$ cat src/rtl/calc_result_fifo_if.sv
// Handshake bundle between the calc result stage, the result FIFO and its consumer.
// The master side drives results and consumer stall. The slave side is the FIFO.
interface calc_result_fifo_if #(
   parameter int DATA_W = 32,
   parameter int DEPTH  = 8
);
   logic                     in_valid;
   logic [DATA_W-1:0]        in_data;
   logic                     in_stall;
   logic                     out_valid;
   logic [DATA_W-1:0]        out_data;
   logic                     out_stall;
   logic [$clog2(DEPTH):0]   count;
   logic                     full;
   logic                     empty;
   logic                     overflow;

   modport master (
      output in_valid, in_data, out_stall,
      input  in_stall, out_valid, out_data, count, full, empty, overflow
   );

   modport slave (
      input  in_valid, in_data, out_stall,
      output in_stall, out_valid, out_data, count, full, empty, overflow
   );
endinterface

$ cat src/rtl/calc_result_fifo.sv
// First-word fall-through FIFO buffering calc results, with registered early back-pressure.
// Optional push/drop statistics are enabled by defining CALC_RESULT_FIFO_STATS_EN.
module calc_result_fifo #(
   parameter int DATA_W       = 32,
   parameter int DEPTH        = 8,
   parameter int STALL_MARGIN = 2
) (
   input  logic                clk,
   input  logic                rst,
   calc_result_fifo_if.slave   bus
`ifdef CALC_RESULT_FIFO_STATS_EN
   ,
   output logic [15:0]         stat_pushed,
   output logic [15:0]         stat_dropped
`endif
);
   localparam int AW = $clog2(DEPTH);
   localparam int CW = AW + 1;
   localparam logic [CW-1:0] FULL_CNT  = CW'(DEPTH);
   localparam logic [CW-1:0] STALL_CNT = CW'(DEPTH - STALL_MARGIN);

   logic [DATA_W-1:0] mem [DEPTH];
   logic [AW-1:0]     rd_ptr;
   logic [AW-1:0]     wr_ptr;
   logic [CW-1:0]     cnt;
   logic [CW-1:0]     cnt_next;
   logic              stall_q;
   logic              overflow_q;
   logic              pop;
   logic              push;
   logic              drop;

   // A pop frees the slot this cycle, so a full FIFO can still take a word alongside it.
   assign pop  = (cnt != '0) && !bus.out_stall;
   assign push = bus.in_valid && ((cnt != FULL_CNT) || pop);
   assign drop = bus.in_valid && !push;

   // NOTE: every always_comb output gets a default first so no path leaves it unassigned (no latch).
   always_comb begin
      cnt_next = cnt;
      if (push && !pop)
         cnt_next = cnt + CW'(1);
      else if (pop && !push)
         cnt_next = cnt - CW'(1);
   end

   // NOTE: sequential state uses non-blocking assignments so all registers see pre-edge values.
   always_ff @(posedge clk or posedge rst) begin
      if (rst) begin
         rd_ptr     <= '0;
         wr_ptr     <= '0;
         cnt        <= '0;
         stall_q    <= 1'b0;
         overflow_q <= 1'b0;
      end else begin
         if (push)
            wr_ptr <= wr_ptr + AW'(1);
         if (pop)
            rd_ptr <= rd_ptr + AW'(1);
         cnt        <= cnt_next;
         stall_q    <= (cnt_next >= STALL_CNT);
         overflow_q <= overflow_q | drop;
      end
   end

   // NOTE: storage has no reset; the pointers and count alone decide which entries are live.
   always_ff @(posedge clk) begin
      if (push)
         mem[wr_ptr] <= bus.in_data;
   end

   assign bus.out_data  = mem[rd_ptr];
   assign bus.out_valid = (cnt != '0);
   assign bus.empty     = (cnt == '0);
   assign bus.full      = (cnt == FULL_CNT);
   assign bus.count     = cnt;
   assign bus.in_stall  = stall_q;
   assign bus.overflow  = overflow_q;

`ifdef CALC_RESULT_FIFO_STATS_EN
   always_ff @(posedge clk or posedge rst) begin
      if (rst) begin
         stat_pushed  <= '0;
         stat_dropped <= '0;
      end else begin
         if (push && (stat_pushed != 16'hFFFF))
            stat_pushed <= stat_pushed + 16'd1;
         if (drop && (stat_dropped != 16'hFFFF))
            stat_dropped <= stat_dropped + 16'd1;
      end
   end
`endif
endmodule

$ cat src/flat_wrapper.sv
// flat-port wrapper written by rule: the top's interface ports become plain ports
module calc_result_fifo_flat 
#(
   parameter int DATA_W       = 32,
   parameter int DEPTH        = 8,
   parameter int STALL_MARGIN = 2
)
  (clk, rst, bus_in_valid, bus_in_data, bus_out_stall, bus_in_stall, bus_out_valid, bus_out_data, bus_count, bus_full, bus_empty, bus_overflow);
  calc_result_fifo_if #(.DATA_W(DATA_W), .DEPTH(DEPTH)) bus_i ();
  input  logic clk;
  input  logic rst;
  input wire logic [$bits(bus_i.in_valid)-1:0] bus_in_valid;
  input wire logic [$bits(bus_i.in_data)-1:0] bus_in_data;
  input wire logic [$bits(bus_i.out_stall)-1:0] bus_out_stall;
  output wire logic [$bits(bus_i.in_stall)-1:0] bus_in_stall;
  output wire logic [$bits(bus_i.out_valid)-1:0] bus_out_valid;
  output wire logic [$bits(bus_i.out_data)-1:0] bus_out_data;
  output wire logic [$bits(bus_i.count)-1:0] bus_count;
  output wire logic [$bits(bus_i.full)-1:0] bus_full;
  output wire logic [$bits(bus_i.empty)-1:0] bus_empty;
  output wire logic [$bits(bus_i.overflow)-1:0] bus_overflow;
  assign bus_i.in_valid = bus_in_valid;
  assign bus_i.in_data = bus_in_data;
  assign bus_i.out_stall = bus_out_stall;
  assign bus_in_stall = bus_i.in_stall;
  assign bus_out_valid = bus_i.out_valid;
  assign bus_out_data = bus_i.out_data;
  assign bus_count = bus_i.count;
  assign bus_full = bus_i.full;
  assign bus_empty = bus_i.empty;
  assign bus_overflow = bus_i.overflow;
  calc_result_fifo #(.DATA_W(DATA_W), .DEPTH(DEPTH), .STALL_MARGIN(STALL_MARGIN)) u_core (.clk(clk), .rst(rst), .bus(bus_i));
endmodule
$ cat config.mk
export PLATFORM = ihp-sg13g2
export DESIGN_NAME = calc_result_fifo_flat
export DESIGN_NICKNAME = d
export VERILOG_FILES = /design/src/rtl/calc_result_fifo_if.sv /design/src/rtl/calc_result_fifo.sv /design/src/flat_wrapper.sv
export SDC_FILE = /design/constraint.sdc
export NUM_CORES = 1
export LEC_CHECK = 0
export BUFFER_PORTS_ARGS = -buffer_cell sg13g2_buf_4
export CORE_MARGIN = 25
export CORE_UTILIZATION = 60
export CTS_CLUSTER_DIAMETER = 50
export DETAILED_ROUTE_END_ITERATION = 10
export PLACE_DENSITY = 0.89
export SLEW_MARGIN = 10
export SYNTH_ARGS = -nofsm -noshare
export SYNTH_HDL_FRONTEND = slang
export SYNTH_SLANG_ARGS = --single-unit
export TNS_END_PERCENT = 20
$ cat constraint.sdc
create_clock -name clk -period 3 [get_ports clk]
set_clock_uncertainty 0.15 [all_clocks]
set_input_delay 0.45 -clock clk [delete_from_list [all_inputs] [get_ports clk]]
set_output_delay 0.45 -clock clk [all_outputs]
set_load 0.1 [all_outputs]
==> results of run 1 <==
[synth_stat cells (all sizes together), types with 2 or more instances]
master	n
nor3	4
nand2	8
nand2b	2
nor2	4
and3	2
dfrbpq	268
nor2b	4
buf	91
o21ai	5
a21oi	10
inv	5
nand3	3
mux4	64
mux2	289
a22oi	3
a21o	2
and2	6
xor2	4
xnor2	2
[flip-flops by register name, indices dropped and copies added (netlist names)]
name,cells
u_core.mem,256
u_core.bus.count,4
u_core.bus.in_stall,1
u_core.wr_ptr,3
u_core.bus.overflow,1
u_core.rd_ptr,3
[worst max-delay path: cells and delay by family, from the launching register on]
family / cells / cell delay, ns
DFF: 1 / 0.22
muxes: 2 / 0.50
buffers and inverters: 4 / 0.77
[cells by family after synthesis]
group	count (synthesis)	share of synthesized area
DFF	268	0.576
buffers and inverters	96	0.0587
AOI/OAI and AO/OA	20	0.00899
and+or+nand+nor	37	0.0154
other	1	0.000318
xor gates and xnor gates	6	0.00382
muxes	353	0.337
[stage by stage]
| stage | util | instances | setup slack (ns) | hold WS, ns |
|---|---|---|---|---|
| 2_1_floorplan | - | 1036 | 0.532 | 0.114 |
| 3_3_place_gp | 0.667 | 1092 | 0.947 | 0.126 |
| 3_5_place_dp | 0.667 | 1092 | 0.918 | 0.131 |
| 4_1_cts | 0.726 | 1153 | 0.590 | 0.137 |
| 5_1_grt | 0.726 | 1153 | 0.503 | 0.159 |
| 6_report | 0.726 | 1153 | 0.605 | 0.135 |
[cells in the final DEF (no fill, tap or decap), drive strengths merged, types with 2 or more instances in the layout]
| cell type | instances |
|---|---|
| a21o | 2 |
| a21oi | 10 |
| a22oi | 3 |
| and2 | 6 |
| and3 | 2 |
| buf | 202 |
| dfrbpq | 268 |
| inv | 11 |
| mux2 | 289 |
| mux4 | 64 |
| nand2 | 8 |
| nand2b | 2 |
| nand3 | 3 |
| nor2 | 4 |
| nor2b | 4 |
| nor3 | 4 |
| o21ai | 5 |
| tiehi | 256 |
| xnor2 | 2 |
| xor2 | 4 |
[worst max path at each step]
stage          slack, ns                end
2_1_floorplan       0.53   u_core.rd_ptr[2]
3_3_place_gp        0.95  u_core.mem[6][22]
3_5_place_dp        0.92   bus_out_data[15]
4_1_cts             0.59   bus_out_data[15]
5_1_grt             0.50   bus_out_data[15]
6_report            0.60   bus_out_data[15]
[cell type report]
| cell class | count | share of cell area |
|---|---|---|
| clock buffers | 55 | 0.0805 |
| clock inverters | 6 | 0.00133 |
| inverters | 5 | 0.00100 |
| multi-input cells | 416 | 0.306 |
| flip-flops and latches | 268 | 0.483 |
| tie cells | 256 | 0.0683 |
| repair buffers | 147 | 0.0603 |
[routing by layer]
| metal | global-route usage | part of all wire | wire length, um |
|---|---|---|---|
| Metal5 | 0 | 0 | 0 |
| Metal4 | 0 | 0.011 | 426 |
| Metal3 | 0.122 | 0.42 | 15500 |
| Metal2 | 0.214 | 0.57 | 21400 |
==> flow_summary.toml, run 1 <==
[outcome]
status = "completed"

[final_layout]
drive_gt1_frac = 0.128
fin_area_um2 = 27200
multi_input_area_um2 = 8330
area_delta_synth_final_pct = 19.3
diodes = 0
fill_cells = 1404
final_nets = 1176
regArea_um2 = 13100

[timing]
post-route-period-util = 0.798
drv_fanout = 0
tns_ns = 0
worst_pin_slew_ns = 0.447
setup_viol = 0
fmax_ghz = 0.417
slew_headroom = 0.822
hold_viol_final = 0
rsz0062_at_grt = "false"
maxSlewViolCount = 0
finalCriticalPeriod_ns = 2.40

[route]
vias = 6817
drt_iter0_drc = 326
drc_errors = 0
wl_per_cell_um = 32.4
drt-vias-per-instance = 5.91
ant_nets = 0
wl_mm = 37.3
drtPass1Iterations = 4

[synthesis]
seq_area_frac_synth = 0.576
synthCells = 781
synth.top_cell.area_share = 0.576
yosys_warnings = 1
yosys.area.top_type = "dfrbpq_1"
ys_top_cells_by_area = "dfrbpq_1 (58%), mux2_1 (23%), mux4_1 (11%)"
ys.flop_type = "dfrbpq_1"
syn_area_per_cell_um2 = 29.2
ys_ff_latch = 268
synth_area_um2 = 22800
ys_types = 31

[worst_setup_path]
crit_path_start_kind = "flip-flop"
slowest_stage = "mux4_1"
end_kind = "primary output"
crit_top_cell = "buf_4"
reg2reg_from = "u_core.bus.count[3]"
cp_max_fo = 7
critPathMaxStageDelay_ns = 0.33
worstPathArrival_ns = 1.80
crit_path_cell_trace = "buf_2, buf_4, buf_1, mux4_1, mux2_1, buf_4"
r2r_cells = 6
critical_path_class = "flip-flop to primary output"
reg2reg_to = "u_core.mem[6][21]"
required_ns = 2.40
worstSetupStartpoint = "u_core.rd_ptr[0]"
regToRegSetupSlack_ns = 1.18

[hold_path]
hp-class = "flip-flop to flip-flop"
min_delay_path_depth = 1
min_to = "u_core.wr_ptr[0]"
hold_start = "u_core.wr_ptr[0]"

[placement]
hpwlAfterDp_mm = 26.9
portBuffers = 76
postPlaceCellArea_um2 = 25000
gp_congestion = 0.477

[cts]
clock_path_buffers = 3
hold_buffers = 0
path_clk_slew_ns = 0.02
cts_buffers = 46
cts.sink_count = 268
cts_tree = "done"
cts_root_buf = "buf_8"
cts_resized = 0
ctsHtreeMaxLevel = 3
clk_latency_ns = 0.30
cts_setup_buffers = 0

[floorplanning]
ios = 77
num_tap_cells = 0
fp.dieW_um = 245
die_area_um2 = 60000
num_rows = 51
fp.dieH_um = 245
core_region_area_um2 = 37500
start_util = 0.608

[global_route]
grt_max_degree = 9
grt_pass1_wl_mm = 57.7
grt_pass1_vias = 7557
overflow = 0
antenna_found_initial = 0
gr-usage-all-layers = 0.0816

[flow_run]
maxCapViolCount = 0
Power of run 1 is left out: the tool's default activity adds up to more than one toggle a clock period on the data nets, which glitch-free logic cannot reach.
==> run 2: changes to the inputs <==
--- a/config.mk
+++ b/config.mk
@@ -7,10 +7,10 @@
 export LEC_CHECK = 0
 export BUFFER_PORTS_ARGS = -buffer_cell sg13g2_buf_4
 export CORE_MARGIN = 25
-export CORE_UTILIZATION = 60
+export CORE_UTILIZATION = 54
 export CTS_CLUSTER_DIAMETER = 50
 export DETAILED_ROUTE_END_ITERATION = 10
-export PLACE_DENSITY = 0.89
+export PLACE_DENSITY = 0.85
 export SLEW_MARGIN = 10
 export SYNTH_ARGS = -nofsm -noshare
 export SYNTH_HDL_FRONTEND = slang
==> constraint.sdc (replaced) <==
create_clock -name clk -period 2.18 [get_ports clk]
set_clock_uncertainty 0.15 [all_clocks]
set_input_delay 0.327 -clock clk [delete_from_list [all_inputs] [get_ports clk]]
set_output_delay 0.327 -clock clk [all_outputs]
set_load 0.1 [all_outputs]
==> run 2 against run 1 <==
Compared with the run above:
- critical path type unchanged
- register-to-register slack lost 0.70 ns
- core utilization shrank 6.1 points
- first-iteration DRC count shrank 23%
- critical path depth shrank 1
- global-route usage shrank 0.74 points
- setup slack lost 0.49 ns
- highest routed layer unchanged
- sequential share of layout area shrank 0.15 points
- hold slack lost 0.043 ns
- die area grew 8.8%
==> flow_summary.toml, run 2 (same netlist as run 1, synthesis figures left out) <==
[final_layout]
fill_cells = 1745
largest_reg_flops = 256
regMostFlops = "u_core.mem"
mostFrequentLayoutCell = "mux2_1"
multi_input_area_um2 = 8330
fin_area_um2 = 27300
drive_gt1_frac = 0.141
final_cell_mix = "mux2_1 (289), dfrbpq_1 (268), tiehi (256)"
final_nets = 1182
regArea_um2 = 13100
diodes = 0
area_delta_synth_final_pct = 19.7

[timing]
whs_ns = 0.0920
tns_ns = 0
fin_ws_ns = 0.115
maxSlewViolCount = 0
rsz0062_at_grt = "false"
slew_headroom = 0.810
post-route-period-util = 0.947
setup_viol = 0
fmax_ghz = 0.484
drv_fanout = 0
hold_viol_final = 0
finalCriticalPeriod_ns = 2.07
worst_pin_slew_ns = 0.477

[route]
drt-vias-per-instance = 5.76
dr.max_layer_used = "Metal4"
metal3_length_mm = 16.1
wl_metal4_um = 198
drc_errors = 0
metal2_length_mm = 20.0
drtPass1Iterations = 4
wl_per_cell_um = 31.3
drt_iter0_drc = 252
wl_mm = 36.3
vias = 6692
ant_nets = 0

[hold_path]
hp-class = "input port to flip-flop"
min_to = "u_core.mem[0][31]"
min_delay_path_depth = 2
hold_start = "bus_in_data[31]"

[worst_setup_path]
reg2reg_to = "u_core.mem[5][29]"
reg2reg_from = "u_core.bus.count[1]"
regToRegSetupSlack_ns = 0.48
end_kind = "primary output"
critical_path_class = "flip-flop to primary output"
required_ns = 1.70
r2r_cells = 6
cp_max_fo = 8
worstSetupStartpoint = "u_core.rd_ptr[0]"
worstPathArrival_ns = 1.59
crit_path_start_kind = "flip-flop"

[cts]
hold_buffers = 0
cts_tree = "done"
clock_path_buffers = 3
cts_root_buf = "buf_8"
cts_buffers = 47
clk_latency_ns = 0.30
cts.sink_count = 268
cts_setup_buffers = 0
ctsHtreeMaxLevel = 3
cts_resized = 0
path_clk_slew_ns = 0.03

[placement]
gp_congestion = 0.505
hpwlAfterDp_mm = 26.7
postPlaceCellArea_um2 = 25100
post-place-ws_ns = 0.368
portBuffers = 76

[global_route]
overflow = 0
gr-usage-all-layers = 0.0742
grt_pass1_wl_mm = 56.3
grt_max_degree = 9
grt_pass1_vias = 7709
antenna_found_initial = 0

[floorplanning]
die_area_um2 = 65300
core_region_area_um2 = 41100
num_tap_cells = 0
start_util = 0.555
ios = 77
fp.dieH_um = 255
fp.dieW_um = 255
num_rows = 53

[flow_run]
maxCapViolCount = 0

[outcome]
status = "completed"
==> run 2: cell type report <==
cell class,count,share of cell area
tie cells,256,0.0681
inverters,5,0.00106
clock inverters,12,0.00299
multi-input cells,416,0.305
repair buffers,152,0.0640
flip-flops and latches,268,0.481
clock buffers,52,0.0776
==> run 2: worst max-delay path, cell delays in order, from the launching register on <==
cell      delay (ns)
dfrbpq_1        0.30
buf_4           0.22
buf_4           0.19
mux4_1          0.28
mux2_1          0.14
buf_4           0.15
==> run 2: metrics by stage <==
stage	std cells	utilization
after floorplan	1036	-
after global placement	1097	0.611
after detailed placement	1097	0.611
after CTS	1161	0.665
after global routing	1161	0.665
final	1161	0.665
==> run 2: worst max-delay path by stage <==
stage,end,slack (ns)
floorplan,u_core.rd_ptr[2],0.23
global placement,u_core.mem[3][24],0.40
detailed placement,u_core.mem[5][29],0.37
CTS,bus_out_data[25],0.08
global route,bus_out_data[25],0.01
finish,bus_out_data[25],0.11
==> run 2: metal layers <==
metal	vias up	global-route usage
Metal2	3042	0.184
Metal4	0	0
Metal5	-	0
Metal3	29	0.119
Metal1	3621	-
Power of run 2 is left out for the same reason.
